--- config.mk ---
export PLATFORM = ihp-sg13g2
export DESIGN_NAME = jml_i2c_master
export DESIGN_NICKNAME = d
export VERILOG_FILES = /design/src/rtl/jml_i2c_master.sv
export SDC_FILE = /design/constraint.sdc
export NUM_CORES = 1
export LEC_CHECK = 0
export BUFFER_PORTS_ARGS = -buffer_cell sg13g2_buf_2
export CELL_PAD_IN_SITES_DETAIL_PLACEMENT = 0
export CELL_PAD_IN_SITES_GLOBAL_PLACEMENT = 2
export CORE_UTILIZATION = 38
export CTS_BUF_LIST = sg13g2_buf_8
export DETAILED_ROUTE_END_ITERATION = 10
export MAX_ROUTING_LAYER = Metal4
export PLACE_DENSITY_LB_ADDON = 0.1
export SLEW_MARGIN = 25
export SYNTH_ARGS = -nofsm -noshare
export SYNTH_HDL_FRONTEND = slang
export SYNTH_SLANG_ARGS = --single-unit
export TNS_END_PERCENT = 50
--- constraint.sdc ---
create_clock -name clk -period 2.34 [get_ports clk]
set_input_delay 0.585 -clock clk [delete_from_list [all_inputs] [get_ports clk]]
set_output_delay 0.585 -clock clk [all_outputs]
set_load 0.1 [all_outputs]
--- src/rtl/jml_i2c_master.sv ---
// I2C controller for register-bridge transfers: START, address/register/data
// bytes, optional repeated START and multi-byte read, STOP, on open-drain SCL/SDA.
module jml_i2c_master #(
  parameter int unsigned CLK_DIV = 125,
  parameter int unsigned CNT_W   = 8
) (
  input  logic       clk,
  input  logic       reset,
  input  logic       start,
  input  logic       rw,
  input  logic [6:0] dev_addr,
  input  logic [7:0] reg_addr,
  input  logic [7:0] wdata,
  input  logic [3:0] nbytes,
  output logic       busy,
  output logic       done,
  output logic       ack_err,
  output logic [7:0] rdata,
  output logic       rdata_valid,
  input  logic       scl_in,
  input  logic       sda_in,
  output logic       scl_drv_lo,
  output logic       sda_drv_lo
);

  typedef enum logic [3:0] {
    ST_IDLE, ST_START, ST_DEVW, ST_REG, ST_WDATA, ST_RSTART, ST_DEVR, ST_RDATA, ST_STOP
  } state_t;

  state_t           r_state, w_nxt_state;
  logic [1:0]       r_q, w_nxt_q;
  logic [3:0]       r_bit, w_nxt_bit;
  logic [CNT_W-1:0] r_qcnt, w_nxt_qcnt;
  logic [3:0]       r_left, w_nxt_left;
  logic             r_rw, w_nxt_rw;
  logic [6:0]       r_dev, w_nxt_dev;
  logic [7:0]       r_reg, w_nxt_reg;
  logic [7:0]       r_wdata, w_nxt_wdata;
  logic [6:0]       r_shift, w_nxt_shift;
  logic             r_nack, w_nxt_nack;
  logic             r_busy, w_nxt_busy;
  logic             r_done, w_nxt_done;
  logic             r_ack_err, w_nxt_ack_err;
  logic [7:0]       r_rdata, w_nxt_rdata;
  logic             r_rdata_valid, w_nxt_rdata_valid;
  logic             r_scl_lo, w_nxt_scl_lo;
  logic             r_sda_lo, w_nxt_sda_lo;
  logic [7:0]       w_tx;
  logic             w_stall;
  logic             w_tick;

  // Pin drive {scl_lo, sda_lo} for a given phase/quarter/bit.
  function automatic logic [1:0] pins(input state_t st, input logic [1:0] q,
                                      input logic [3:0] bidx, input logic [7:0] tx,
                                      input logic last);
    case (st)
      ST_START:  pins = {1'b0, q[1]};
      ST_STOP:   pins = {q == 2'd0, !q[1]};
      ST_RSTART: pins = {(q == 2'd0) || (q == 2'd3), q[1]};
      ST_DEVW, ST_REG, ST_WDATA, ST_DEVR:
        pins = {!q[1], bidx[3] ? 1'b0 : !tx[3'd7 - bidx[2:0]]};
      ST_RDATA:  pins = {!q[1], bidx[3] ? !last : 1'b0};
      default:   pins = 2'b00;
    endcase
  endfunction

  // Q2 waits for the target to let SCL go high.
  assign w_stall = (r_q == 2'd2) && !scl_in;
  assign w_tick  = (r_qcnt == CNT_W'(CLK_DIV - 1)) && !w_stall;

  always_comb begin
    w_nxt_state       = r_state;
    w_nxt_q           = r_q;
    w_nxt_bit         = r_bit;
    w_nxt_qcnt        = r_qcnt;
    w_nxt_left        = r_left;
    w_nxt_rw          = r_rw;
    w_nxt_dev         = r_dev;
    w_nxt_reg         = r_reg;
    w_nxt_wdata       = r_wdata;
    w_nxt_shift       = r_shift;
    w_nxt_nack        = r_nack;
    w_nxt_busy        = r_busy;
    w_nxt_done        = 1'b0;
    w_nxt_ack_err     = r_ack_err;
    w_nxt_rdata       = r_rdata;
    w_nxt_rdata_valid = 1'b0;

    if (r_state == ST_IDLE) begin
      if (r_busy) begin
        w_nxt_busy = 1'b0;
      end else if (start) begin
        w_nxt_state   = ST_START;
        w_nxt_q       = 2'd0;
        w_nxt_bit     = 4'd0;
        w_nxt_qcnt    = '0;
        w_nxt_rw      = rw;
        w_nxt_dev     = dev_addr;
        w_nxt_reg     = reg_addr;
        w_nxt_wdata   = wdata;
        w_nxt_left    = (nbytes == 4'd0) ? 4'd1 : nbytes;
        w_nxt_nack    = 1'b0;
        w_nxt_ack_err = 1'b0;
        w_nxt_busy    = 1'b1;
      end
    end else begin
      if (w_tick) begin
        w_nxt_qcnt = '0;
      end else if (!w_stall) begin
        w_nxt_qcnt = r_qcnt + CNT_W'(1);
      end
      if (w_tick) begin
        if (r_q != 2'd3) begin
          w_nxt_q = r_q + 2'd1;
        end else begin
          // End of a bit period: advance the sequence.
          w_nxt_q = 2'd0;
          case (r_state)
            ST_START: begin
              w_nxt_state = ST_DEVW;
              w_nxt_bit   = 4'd0;
            end
            ST_DEVW, ST_REG, ST_WDATA, ST_DEVR: begin
              if (!r_bit[3]) begin
                w_nxt_bit = r_bit + 4'd1;
              end else begin
                w_nxt_bit = 4'd0;
                if (sda_in) begin
                  w_nxt_nack  = 1'b1;
                  w_nxt_state = ST_STOP;
                end else begin
                  case (r_state)
                    ST_DEVW: w_nxt_state = ST_REG;
                    ST_REG:  w_nxt_state = r_rw ? ST_RSTART : ST_WDATA;
                    ST_WDATA: w_nxt_state = ST_STOP;
                    default: w_nxt_state = ST_RDATA;
                  endcase
                end
              end
            end
            ST_RSTART: begin
              w_nxt_state = ST_DEVR;
              w_nxt_bit   = 4'd0;
            end
            ST_RDATA: begin
              if (!r_bit[3]) begin
                w_nxt_shift = {r_shift[5:0], sda_in};
                w_nxt_bit   = r_bit + 4'd1;
                if (r_bit == 4'd7) begin
                  w_nxt_rdata       = {r_shift, sda_in};
                  w_nxt_rdata_valid = 1'b1;
                end
              end else begin
                w_nxt_bit = 4'd0;
                if (r_left == 4'd1) begin
                  w_nxt_state = ST_STOP;
                end else begin
                  w_nxt_left = r_left - 4'd1;
                end
              end
            end
            ST_STOP: begin
              w_nxt_state   = ST_IDLE;
              w_nxt_done    = 1'b1;
              w_nxt_ack_err = r_nack;
            end
            default: w_nxt_state = ST_IDLE;
          endcase
        end
      end
    end
  end

  always_comb begin
    w_tx = 8'h00;
    case (w_nxt_state)
      ST_DEVW:  w_tx = {r_dev, 1'b0};
      ST_REG:   w_tx = r_reg;
      ST_WDATA: w_tx = r_wdata;
      ST_DEVR:  w_tx = {r_dev, 1'b1};
      default:  w_tx = 8'h00;
    endcase
  end

  assign {w_nxt_scl_lo, w_nxt_sda_lo} =
    pins(w_nxt_state, w_nxt_q, w_nxt_bit, w_tx, w_nxt_left == 4'd1);

  always_ff @(posedge clk) begin
    if (reset) begin
      r_state       <= ST_IDLE;
      r_q           <= 2'd0;
      r_bit         <= 4'd0;
      r_qcnt        <= '0;
      r_left        <= 4'd0;
      r_rw          <= 1'b0;
      r_dev         <= 7'd0;
      r_reg         <= 8'd0;
      r_wdata       <= 8'd0;
      r_shift       <= 7'd0;
      r_nack        <= 1'b0;
      r_busy        <= 1'b0;
      r_done        <= 1'b0;
      r_ack_err     <= 1'b0;
      r_rdata       <= 8'd0;
      r_rdata_valid <= 1'b0;
      r_scl_lo      <= 1'b0;
      r_sda_lo      <= 1'b0;
    end else begin
      r_state       <= w_nxt_state;
      r_q           <= w_nxt_q;
      r_bit         <= w_nxt_bit;
      r_qcnt        <= w_nxt_qcnt;
      r_left        <= w_nxt_left;
      r_rw          <= w_nxt_rw;
      r_dev         <= w_nxt_dev;
      r_reg         <= w_nxt_reg;
      r_wdata       <= w_nxt_wdata;
      r_shift       <= w_nxt_shift;
      r_nack        <= w_nxt_nack;
      r_busy        <= w_nxt_busy;
      r_done        <= w_nxt_done;
      r_ack_err     <= w_nxt_ack_err;
      r_rdata       <= w_nxt_rdata;
      r_rdata_valid <= w_nxt_rdata_valid;
      r_scl_lo      <= w_nxt_scl_lo;
      r_sda_lo      <= w_nxt_sda_lo;
    end
  end

  assign busy        = r_busy;
  assign done        = r_done;
  assign ack_err     = r_ack_err;
  assign rdata       = r_rdata;
  assign rdata_valid = r_rdata_valid;
  assign scl_drv_lo  = r_scl_lo;
  assign sda_drv_lo  = r_sda_lo;

endmodule

Yosys cells after proc, flatten, opt, wreduce, memory -nomap -nowiden:

Index checks and enable logic that the tools add are counted.

* flip-flop bits (word level): 68
* bits of input ports: 33
* output and inout port bits: 14
* word-level logic and storage cells: 145

* add/sub/neg operators: 5
* magnitude comparators: 1
* eq/ne operators: 27
* multiplexer cells: 60
* bitwise gates (word level): 6
* reduce and logical (&&, ||, !) cells: 28

Operators with widths (number)
* 4-bit two-way mux: 24
* 8-bit two-way mux: 5
* 4-bit by 3-bit equality test with 1-bit output, second input constant: 9
* 8-bit case mux with 4 select lines: 1
* 1-bit two-way mux: 20
* 4-bit by 1-bit equality test with 1-bit output, second input constant: 4
* 4-bit by 2-bit equality test with 1-bit output, second input constant: 4
* 4-bit case mux with 4 select lines: 1
* 4-bit case mux with 3 select lines: 1
* 4-bit OR reduction: 3
* 2-bit two-way mux: 5
* 2-bit case mux with 5 select lines: 1
* 5-bit AND reduction: 2
* 2-bit nonzero test: 5
* 8-bit by 1-bit adder with 8-bit output, second input constant: 1
* 4-bit equality test, second input constant: 2
* 8-bit by 7-bit equality test with 1-bit output, second input constant: 1
* 4-bit zero test: 2
* 2-bit != test, second input constant: 4
* 4-bit case mux with 2 select lines: 1
* 7-bit AND reduction: 1
* 1-bit inverter: 6
* 3-bit AND reduction: 2
* 6-bit AND reduction: 1
* 15 further kinds: 21

Logic depth before layout (Yosys ltp):

Gate-level depths: netlist of run 1.

* depth in word-level cells: 15
* gate-level depth with buffers: 12
* depth with buffers taken out: 9

Worst setup path after synthesis of run 1:

Ideal clock, no wire load.

* kind: in2reg
* start point: input sda_in
* end point: register r_sda_lo, in the netlist sda_drv_lo
* setup time: 0.121 ns
* arrival: 1.807 ns
* setup slack: 0.412 ns
* stages: 10
* buffers on the path: 2
* path through: buf_1 nor3_1 a221oi_1 o21ai_1 and4_1 buf_4 a221oi_1 a21oi_1 a221oi_1 or3_1

* cells in the longest elaborated chain, start to end: 13
* elaborated cells between the ends (all ways): 21

RTL lines
* from (decl): line 21 `input logic sda_in,`
* 4-bit two-way mux *: line 128 `if (sda_in) begin`
* 4-bit two-way mux *: line 124 `if (!r_bit[3]) begin`
* 4-bit case mux with 4 select lines *: line 118 `case (r_state)`
* 4-bit two-way mux *: line 113 `if (r_q != 2'd3) begin`
* 4-bit two-way mux *: line 112 `if (w_tick) begin`
* 4-bit two-way mux *: line 89 `if (r_state == ST_IDLE) begin`
* 4-bit by 3-bit equality test with 1-bit output / 4-bit by 2-bit equality test with 1-bit output (equally long branches): line 56, 176
* 8-bit case mux with 4 select lines: line 176 `case (w_nxt_state)`
* 1-bit binary-select mux with 3-bit select: line 61 `pins = {!q[1], bidx[3] ? 1'b0 : !tx[3'd7 - bidx[2:0]]};`
* 1-bit two-way mux (implied by the code): line 61
* 1-bit zero test: line 61
* 1-bit two-way mux: line 61
* 2-bit case mux with 5 select lines *: line 56 `case (st)`
* to (signal assigned): line 226 `r_sda_lo <= w_nxt_sda_lo;`
* to (decl): line 47 `logic r_sda_lo, w_nxt_sda_lo;`

Mark *: on every way between the ends. The rest lies on a longest branch, timed or not. The select of a mux whose other input is x is not followed.
A chain may end at the register's enable or synchronous reset.

Final worst setup path of run 1:

* start point: register r_qcnt[4]
* end point: register r_sda_lo, in the netlist sda_drv_lo

* cells in the longest elaborated chain, start to end: 11
* elaborated cells between the ends (all ways): 30

RTL lines
* from (decl): line 33 `logic [CNT_W-1:0] r_qcnt, w_nxt_qcnt;`
* from (signal assigned): line 212 `r_qcnt <= w_nxt_qcnt;`
* 8-bit by 7-bit equality test with 1-bit output *: line 69 `assign w_tick = (r_qcnt == CNT_W'(CLK_DIV - 1)) && !w_stall;`
* 1-bit logical AND *: line 69
* 4-bit two-way mux: line 112
* 4-bit two-way mux: line 89
* 4-bit by 3-bit equality test with 1-bit output / 4-bit by 2-bit equality test with 1-bit output (equally long branches): line 56, 176
* 8-bit case mux with 4 select lines: line 176
* 1-bit binary-select mux with 3-bit select: line 61
* 1-bit two-way mux (implied by the code): line 61
* 1-bit zero test: line 61
* 1-bit two-way mux: line 61
* 2-bit case mux with 5 select lines *: line 56

Marked as above.

==> results by group, run 1 <==
STA
  • RSZ-0062 raised after global routing: no
  • Worst Tran Pin Value: 0.325 ns
  • Min cycle time layout: 2.03 ns
  • Setup TNS: 0 ns
  • Period utilisation layout: 86.6%
  • Final Max Tran Viols: 0
  • Max Freq: between 0.4 and 0.5 GHz
  • Hold Fails Final Rpt: 0
  • Final setup fails: 0
  • Max_slew headroom: 87.0%
  • Hold WS: 0.289 ns
  • Max-fanout violation count: 1
  • Worst setup margin: 0.314 ns
  • Layout Skew: about 0.005 ns

Floorplan
  • Cell Rows: 35
  • Die Wd: 172 microns
  • Well-Tap Cells: 0
  • I/O Pins: between 40 and 50
  • Starting density of the core: about two fifths
  • Die height: 172 microns
  • Core area: approximately 18000 sq um
  • Area of the die: about 30000 sq um

CTS
  • Hold buffers post-CTS: 0
  • Max H-tree Level: 4
  • Total CTS buffers: 17
  • Post-cts sizing count: 0
  • Setup Buffers After CTS: 0
  • CTS max path bufs: 2
  • Worst skew pair latency: around 0.23 ns
  • CTS tree: built
  • CTS sink cnt: 68
  • Clk slew on worst S/H paths: about 0.030 ns
  • Root buf cell: buf_8

Route
  • Drt total wl: between 10000 and 15000 microns
  • Drt pass-1 iters: 4
  • Drt drc: 0
  • Routed vias: 3443
  • Antenna Violating Nets Remaining: 0
  • Vias per inst: 5.57
  • 1st-iter DRT viols: 177
  • DR WL/cell: between 20 and 25 microns

Worst setup path
  • Crit end category: register
  • Crit-path slowest cell: dfrbpq_1
  • R2r endpoint: sda_drv_lo
  • CP Launch Type: register
  • Critical Path RT: 2.44 ns
  • Reg2reg path depth: 11
  • Setup Crit Path Kind: register to register
  • Cell Chain, Critical Path: and4_1 -> nand4_1 -> buf_1 -> a221oi_1 -> o21ai_1 -> buf_1 -> nor3_1 -> a22oi_1 -> o21ai_1 -> a221oi_1 -> or3_1
  • Worst Path Arrival: 2.13 ns
  • WP buf/inv: 2
  • Origin of the critical flop-to-flop path: r_qcnt[4]
  • Reg2reg setup slack: 0.31 ns
  • CP max FO: 8
  • CP peak stage delay: 0.22 ns
  • Top delay family on crit path: compound AO/OA/AOI/OAI gates

Status
  • Status: finished with violations
  • Failing checks: fanout limit

Finish
  • Final std cells w/o fill: 618
  • Synthesis-to-finish area growth: 18.0%
  • Final core utilization: a little under half
  • Filler cells: 1133
  • Fraction of layout cells with a size suffix above 1: 13.3%
  • Ant. Diodes: 0
  • Footprint of the multi-input gates: between 3000 and 4000 sq um
  • Layout net count: 641
  • FF/Latch Area: 3330 sq um

Logic synthesis
  • Top area cells in the synthesized netlist: dfrbpq_1, nand2_1, a21oi_1
  • Syn Std Cell Area: 7130 sq um
  • Flops & latches, synth: 68
  • Sequential area share after synthesis: a little under half
  • Commonest cells post-synth: nand2_1, dfrbpq_1, a21oi_1, nor2_1, buf_1
  • Synth Warn #: 1
  • Cell accounting for the most synthesized area: dfrbpq_1
  • Distinct cell type count after synthesis: 37
  • Syn avg cell area: 15.2 sq um
  • Ys flop type: dfrbpq_1
  • Top-count cell post-synth: nand2_1
  • Yosys top cell area share: 46.7%
  • Mapped Cells: 470

Power
  • Maximum vdd ir drop: 5.77 mV
  • P per Cell Area: between 300 and 400 nW/um^2
  • Leakage: 0.627 uW

Global routing
  • Vias in the first global route: about 3.7k
  • Largest net degree at the start of global routing: 17
  • Antenna violations before repair: 0
  • First-pass GRT wire length: 22700 microns
  • Total GRT Usage: a little under a tenth
  • Total grt overflow: 0

Placement
  • Port-buffer cells: 46
  • Inst Count DP: 589
  • Hpwl dp: 10900 microns
  • GP Congestion: roughly 0.59
  • Place WS: roughly 0.22 ns

Worst hold path
  • Hold/Removal Path Class: register to register
  • Hold Crit Depth: 2
  • Worst hold endpoint: rdata[5]
  • HP Start: rdata[5]

Job
  • Max-Cap Viols: 0
cell type report:
type                    count  share of cell area (%)
repair buffers             87                    8.54
clock buffers              17                    4.77
flip-flops and latches     68                    39.6
multi-input cells         355                    39.7
inverters                  11                   0.712
tie cells                  68                    5.87
clock inverters            12                   0.776
worst register-to-register path: stages (launching register included):
cell and delay [ns]:
dfrbpq_1 0.22, and4_1 0.18, nand4_1 0.15, buf_1 0.20, a221oi_1 0.17, o21ai_1 0.21
buf_1 0.17, nor3_1 0.14, a22oi_1 0.11, o21ai_1 0.10, a221oi_1 0.09, or3_1 0.16
routing by layer:
layer   vias up  wire length [microns]  track usage (%)
Metal3       37                   6490             11.4
Metal2     1526                   7300             16.3
Metal1     1880                      -                -
Metal5        -                      0                -
Metal4        0                    240                0
worst max path at each step:
stage | cells past startpoint | from | to
3_3_place_gp | 11 | sda_in | sda_drv_lo
4_1_cts | 11 | r_qcnt[4] | sda_drv_lo
6_report | 11 | r_qcnt[4] | sda_drv_lo
5_1_grt | 11 | r_qcnt[5] | sda_drv_lo
3_5_place_dp | 9 | sda_in | sda_drv_lo
2_1_floorplan | 10 | sda_in | sda_drv_lo
cell families (layout without fill, tap and decap cells):
| kind of cell | Yosys count | after routing | share of synthesized area, % |
|---|---|---|---|
| buffers and inverters | 46 | 127 | 6.26 |
| DFF | 68 | 68 | 46.7 |
| muxes | 4 | 4 | 1.02 |
| other | 1 | 68 | 0.102 |
| and+or+nand+nor | 239 | 239 | 29.5 |
| AOI/OAI and AO/OA | 103 | 103 | 14.6 |
| xor gates and xnor gates | 9 | 9 | 1.83 |
where the power goes:
part | internal [uW] | switching, uW | total [uW]
clock | 543 | 355 | 899
sequential | 1620 | 18.7 | 1640
combinational | 64.5 | 115 | 180
total | 2230 | 489 | 2720
cell usage in the layout, fill, tap and decap left out, drive strengths merged:
cell type,Yosys,layout
nor4,10,10
and4,4,4
dfrbpq,68,68
xor2,3,3
nand3b,5,5
nand2,102,102
or3,1,1
mux2,4,4
nand4,3,3
o21ai,16,16
tiehi,1,68
and3,6,6
or2,9,9
nor2b,11,11
a221oi,9,9
inv,11,23
nand2b,7,7
a21oi,64,64
xnor2,6,6
buf,35,104
and2,7,7
or4,3,3
nor3,16,16
nor2,40,40
a21o,7,7
a22oi,7,7
nand3,15,15
metrics by stage:
stage | total power [uW] | cell area, sq um
after floorplan | 1770 | 7620
after global placement | 1830 | 7950
after detailed placement | 1830 | 7950
after CTS | 2750 | 8410
after global routing | 2830 | 8410
final | 2720 | 8410
(Power assumes the default switching activity.)
==> inputs of run 2 (changes only) <==
--- a/config.mk
+++ b/config.mk
@@ -5,12 +5,12 @@
 export SDC_FILE = /design/constraint.sdc
 export NUM_CORES = 1
 export LEC_CHECK = 0
-export BUFFER_PORTS_ARGS = -buffer_cell sg13g2_buf_2
 export CELL_PAD_IN_SITES_DETAIL_PLACEMENT = 0
 export CELL_PAD_IN_SITES_GLOBAL_PLACEMENT = 2
 export CORE_UTILIZATION = 38
 export CTS_BUF_LIST = sg13g2_buf_8
 export DETAILED_ROUTE_END_ITERATION = 10
+export DONT_BUFFER_PORTS = 1
 export MAX_ROUTING_LAYER = Metal4
 export PLACE_DENSITY_LB_ADDON = 0.1
 export SLEW_MARGIN = 25
==> results by group, run 2 (synthesis results as in run 1) <==
CTS
  • Hold buffers post-CTS: 0 (unchanged)
  • Setup Buffers After CTS: 0 (unchanged)
  • CTS max path bufs: 2 (unchanged)
  • Max H-tree Level: 4 (unchanged)
  • CTS tree: built
  • Total CTS buffers: 17 (unchanged)
  • Root buf cell: buf_8
  • CTS sink cnt: 68 (unchanged)
  • Worst skew pair latency: 0.24 ns (about the same)
  • Clk slew on worst S/H paths: 0.03 ns (about the same)
  • Post-cts sizing count: 0 (unchanged)

Power
  • P per Cell Area: 340 nW/um^2 (+5.2%)
  • Internal power: 2210 uW (-0.85%)
  • Comb power frac: 5.3% (-1.3 points)
  • Register share of total power: 61.2% (+0.9 points)
  • Leakage: 0.658 uW (+5.0%)
  • Clk pwr share: 33.5% (+0.4 points)
  • Switching Share: 17.5% (-0.52 points)
  • Maximum vdd ir drop: 6.02 mV (+4.5%)
  • Switching pwr: 468 uW (-4.3%)

Finish
  • Ant. Diodes: 0 (unchanged)
  • Commonest cells after routing, fill and taps aside: nand2_1, dfrbpq_1, tiehi, a21oi_1, nor2_1
  • Fraction of layout cells with a size suffix above 1: 6.29% (-7.0 points)
  • Synthesis-to-finish area growth: 10.5%
  • Layout net count: 579 (-9.7%)
  • Commonest non-fill, non-tap cell in the layout: nand2_1

STA
  • Max_slew headroom: 82.5% (-4.5 points)
  • RSZ-0062 raised after global routing: no
  • Worst Tran Pin Value: 0.438 ns (+0.113 ns)
  • Setup TNS: 0 ns (unchanged)
  • Final Max Tran Viols: 0 (unchanged)
  • Max-fanout violation count: 1 (unchanged)
  • Hold Fails Final Rpt: 0 (unchanged)
  • Period utilisation layout: 87.0% (+0.45 points)
  • Layout Skew: 0.0139 ns (+0.00889 ns)
  • Min cycle time layout: 2.04 ns (+0.0105 ns)
  • Hold WS: 0.287 ns (-0.00263 ns)
  • Max Freq: 0.491 GHz (-0.52%)
  • Worst setup margin: 0.304 ns (-0.0105 ns)
  • Final setup fails: 0 (unchanged)

Status
  • Failing checks: fanout limit
  • Status: finished with violations

Worst setup path
  • Reg2reg setup slack: 0.30 ns (about the same)
  • CP Launch Type: register
  • R2r endpoint: sda_drv_lo
  • Critical Path Start: r_qcnt[5]
  • Reg2reg path depth: 10 (-1)
  • Origin of the critical flop-to-flop path: r_qcnt[5]
  • CP max FO: 7 (-1)
  • Setup Crit Path Kind: register to register
  • Worst Path Arrival: 2.16 ns (+0.03 ns)
  • Critical Path RT: 2.46 ns (+0.02 ns)
  • Setup crit end: sda_drv_lo
  • Crit end category: register

Placement
  • Place WS: 0.272 ns (+0.0489 ns)
  • Hpwl dp: 10500 microns (-4.1%)
  • Port-buffer cells: 0 (-100%)
  • GP Congestion: 0.599 (+1.4%)

Route
  • Antenna Violating Nets Remaining: 0 (unchanged)
  • 1st-iter DRT viols: 177 (unchanged)
  • Routed vias: 3226 (-6.3%)
  • Vias per inst: 5.80 (+4.1%)
  • Drt drc: 0 (unchanged)
  • Drt total wl: 13800 microns (-1.7%)
  • DR WL/cell: 24.8 microns (+9.3%)
  • Drt pass-1 iters: 4 (unchanged)

Floorplan
  • Die Wd: 172 microns (unchanged)
  • Area of the die: 29600 sq um (unchanged)
  • Die height: 172 microns (unchanged)
  • Cell Rows: 35 (unchanged)
  • Core area: 18000 sq um (unchanged)
  • Well-Tap Cells: 0 (unchanged)
  • Starting density of the core: 39.5% (unchanged)
  • I/O Pins: 47 (unchanged)

Global routing
  • Total grt overflow: 0 (unchanged)
  • Largest net degree at the start of global routing: 65 (+48)
  • Vias in the first global route: 3438 (-6.1%)
  • Total GRT Usage: 9.14% (-0.27 points)
  • First-pass GRT wire length: 21600 microns (-4.8%)
  • Antenna violations before repair: 0 (unchanged)

Job
  • Max-Cap Viols: 0 (unchanged)

Worst hold path
  • Hold/Removal Path Class: register to register
[run 2: cell types whose count changed in the layout (fill, tap and decap cells not counted), sizes merged]
cell  previous run  this run
buf            104        42
[run 2: area by class of cell]
class | instances | area (sq um)
clock buffers | 17 | 401
clock inverters | 12 | 65.3
fillers | 1126 | 10200
inverters | 11 | 59.9
multi-input cells | 355 | 3340
flip-flops and latches | 68 | 3330
tie cells | 68 | 494
repair buffers | 25 | 183
[run 2: metal layers]
layer,vias to the layer above,wire (microns),track usage (%)
Metal5,-,0,-
Metal2,1436,7270,15.8
Metal3,33,6380,11.1
Metal1,1757,-,-
Metal4,0,140,0
[run 2: critical path, cell delays in order, from the launching register on]
cell      delay, ns
dfrbpq_1       0.22
and4_1         0.19
and4_1         0.27
o21ai_1        0.08
a22oi_1        0.28
buf_1          0.24
mux2_1         0.20
nor4_2         0.12
nand2_1        0.09
a221oi_1       0.10
or3_1          0.12
[run 2: how the worst min path moves through the flow]
stage | from | to | cells past startpoint
after floorplan | r_nack | r_nack | 2
after global placement | r_dev[5] | r_dev[5] | 2
after global routing | r_nack | r_nack | 2
after CTS | r_nack | r_nack | 2
final | r_nack | r_nack | 2
after detailed placement | r_nack | r_nack | 2
[run 2: stage by stage]
step           instances  util [%]  power, uW  area [sq um]
3_5_place_dp         527      41.1       1800          7410
6_report             556      43.7       2680          7880
4_1_cts              556      43.7       2710          7880
5_1_grt              556      43.7       2770          7880
3_3_place_gp         527      41.1       1800          7410
2_1_floorplan        537         -       1770          7620
[run 2: power groups by stage]
stage	Clock (uW)	Combinational, uW	Sequential (uW)
final	897	141	1640
after global routing	968	163	1640
after CTS	923	142	1640
after detailed placement	0	142	1660
after global placement	0	141	1660
after floorplan	0	125	1650
==> inputs of run 3 (changes only) <==
==> constraint.sdc (replaced) <==
create_clock -name clk -period 2.34 [get_ports clk]
set_input_delay 0.468 -clock clk [delete_from_list [all_inputs] [get_ports clk]]
set_output_delay 0.468 -clock clk [all_outputs]
set_load 0.1 [all_outputs]
==> results by group, run 3 (synthesis results as in run 1) <==
Worst setup path
  • Setup Crit Path Kind: register to register
  • CP Launch Type: register
  • CP max FO: 5 (-2)
  • Worst Path Arrival: 2.16 ns (about the same)
  • Crit end category: register
  • CP peak stage delay: 0.31 ns (+0.03 ns)
  • Cell Chain, Critical Path: and4_1 -> nand4_1 -> buf_1 -> a21o_1 -> a21o_1 -> nor3_1 -> a221oi_1 -> a21oi_1 -> a221oi_1 -> or3_1
  • Top delay family on crit path: simple AND/OR/NAND/NOR gates
  • Crit-path slowest cell: nor3_1
  • Critical Path RT: 2.45 ns (about the same)
  • WP buf/inv: 1 (unchanged)

STA
  • Max_slew headroom: 82.3% (-0.23 points)
  • Max-fanout violation count: 1 (unchanged)
  • Final Max Tran Viols: 0 (unchanged)
  • Worst Tran Pin Value: 0.444 ns (+0.00576 ns)
  • Min cycle time layout: 2.04 ns (+0.00505 ns)
  • Final setup fails: 0 (unchanged)
  • Hold Fails Final Rpt: 0 (unchanged)
  • Max Freq: 0.490 GHz (-0.25%)
  • Period utilisation layout: 87.2% (+0.22 points)
  • Setup TNS: 0 ns (unchanged)
  • RSZ-0062 raised after global routing: no
  • Layout Skew: 0.00846 ns (-0.00548 ns)

Floorplan
  • Die Wd: 172 microns (unchanged)
  • Die height: 172 microns (unchanged)
  • I/O Pins: 47 (unchanged)
  • Core area: 18000 sq um (unchanged)
  • Cell Rows: 35 (unchanged)
  • Area of the die: 29600 sq um (unchanged)
  • Well-Tap Cells: 0 (unchanged)
  • Starting density of the core: 39.5% (unchanged)

Finish
  • Final Cell Area: 7870 sq um (about the same)
  • Final std cells w/o fill: 555 (-0.18%)
  • Synthesis-to-finish area growth: 10.4% (about the same)
  • Commonest non-fill, non-tap cell in the layout: nand2_1
  • Commonest cells after routing, fill and taps aside: nand2_1, dfrbpq_1, tiehi, a21oi_1, nor2_1
  • Filler cells: 1144 (+1.6%)
  • Fraction of layout cells with a size suffix above 1: 6.49% (+0.19 points)
  • Layout net count: 578 (-0.17%)
  • Ant. Diodes: 0 (unchanged)

Global routing
  • First-pass GRT wire length: 22000 microns (+1.6%)
  • Antenna violations before repair: 0 (unchanged)
  • Largest net degree at the start of global routing: 65 (unchanged)
  • Vias in the first global route: 3435 (-0.087%)
  • Total grt overflow: 0 (unchanged)
  • Total GRT Usage: 9.30% (+0.16 points)

Placement
  • Port-buffer cells: 0 (unchanged)
  • GP Congestion: 0.588 (-1.8%)
  • Hpwl dp: 10600 microns (+1.1%)
  • Post-DP Area: 7410 sq um (about the same)
  • Inst Count DP: 526 (-0.19%)

Power
  • P per Cell Area: 341 nW/um^2 (+0.25%)
  • Maximum vdd ir drop: 4.99 mV (-17%)
  • Leakage: 0.652 uW (-1.0%)
  • Tot Pwr: 2680 uW (+0.18%)

CTS
  • Total CTS buffers: 17 (unchanged)
  • CTS tree: built
  • Setup Buffers After CTS: 0 (unchanged)
  • Root buf cell: buf_8
  • Post-cts sizing count: 0 (unchanged)
  • Hold buffers post-CTS: 0 (unchanged)
  • CTS sink cnt: 68 (unchanged)
  • Worst skew pair latency: 0.23 ns (about the same)
  • Max H-tree Level: 4 (unchanged)
  • Clk slew on worst S/H paths: 0.03 ns (about the same)
  • CTS max path bufs: 2 (unchanged)

Status
  • Status: finished with violations
  • Failing checks: fanout limit

Route
  • Routed vias: 3195 (-0.96%)
  • DR WL/cell: 25.1 microns (+1.1%)
  • Metal4 routed WL: 220 microns (+57%)
  • Drt total wl: 13900 microns (+0.94%)
  • Drt pass-1 iters: 4 (unchanged)
  • Antenna Violating Nets Remaining: 0 (unchanged)
  • 1st-iter DRT viols: 134 (-24%)
  • Vias per inst: 5.76 (-0.78%)
  • Drt drc: 0 (unchanged)
  • Metal3 WL post-DR: 6420 microns (+0.64%)
  • Metal2 Wirelength: 7280 microns (+0.11%)

Worst hold path
  • Hold/Removal Path Class: register to register

Job
  • Max-Cap Viols: 0 (unchanged)
## run 3: final cells by class
type / instances / area [sq um] / area share [%]
clock inverter: 12 / 65.3 / 0.830
multi-input combinational: 355 / 3340 / 42.5
timing repair buffer: 24 / 178 / 2.26
inverter: 11 / 59.9 / 0.761
sequential: 68 / 3330 / 42.3
clock buffer: 17 / 401 / 5.09
tie: 68 / 494 / 6.27
## run 3: worst reg2reg max path, delay by kind of cell, from the launching register on
family	cells	stage delay [ns]
buffers and inverters	1	0.16
DFF	1	0.21
AOI/OAI and AO/OA	5	0.61
and+or+nand+nor	4	0.95
## run 3: routing by layer
layer   up-vias  share of wire [%]  GRT usage, %
Metal4        0                1.6             0
Metal3       41                 46          11.4
Metal5        -                  0             -
Metal2     1404                 52          15.9
Metal1     1750                  -             -
## run 3: worst paths after layout
check,from,to,slack [ns],cells past startpoint
max,r_qcnt[3],sda_drv_lo,0.30,10
min,r_dev[5],r_dev[5],0.29,2
min reg2reg,r_dev[5],r_dev[5],0.29,2
max reg2reg,r_qcnt[3],sda_drv_lo,0.30,10
## run 3: stage by stage
stage	hold WS [ns]	utilization (%)	worst slack, ns
after floorplan	0.264	-	0.529
after global placement	0.281	41.1	0.281
after detailed placement	0.284	41.1	0.271
after CTS	0.293	43.7	0.273
after global routing	0.290	43.7	0.0470
final	0.292	43.7	0.299
## run 3: power by group
part / switching [uW] / total (uW) / internal, uW
Sequential: 18.5 / 1640 / 1620
Clock: 359 / 903 / 544
Combinational: 95.1 / 141 / 45.8
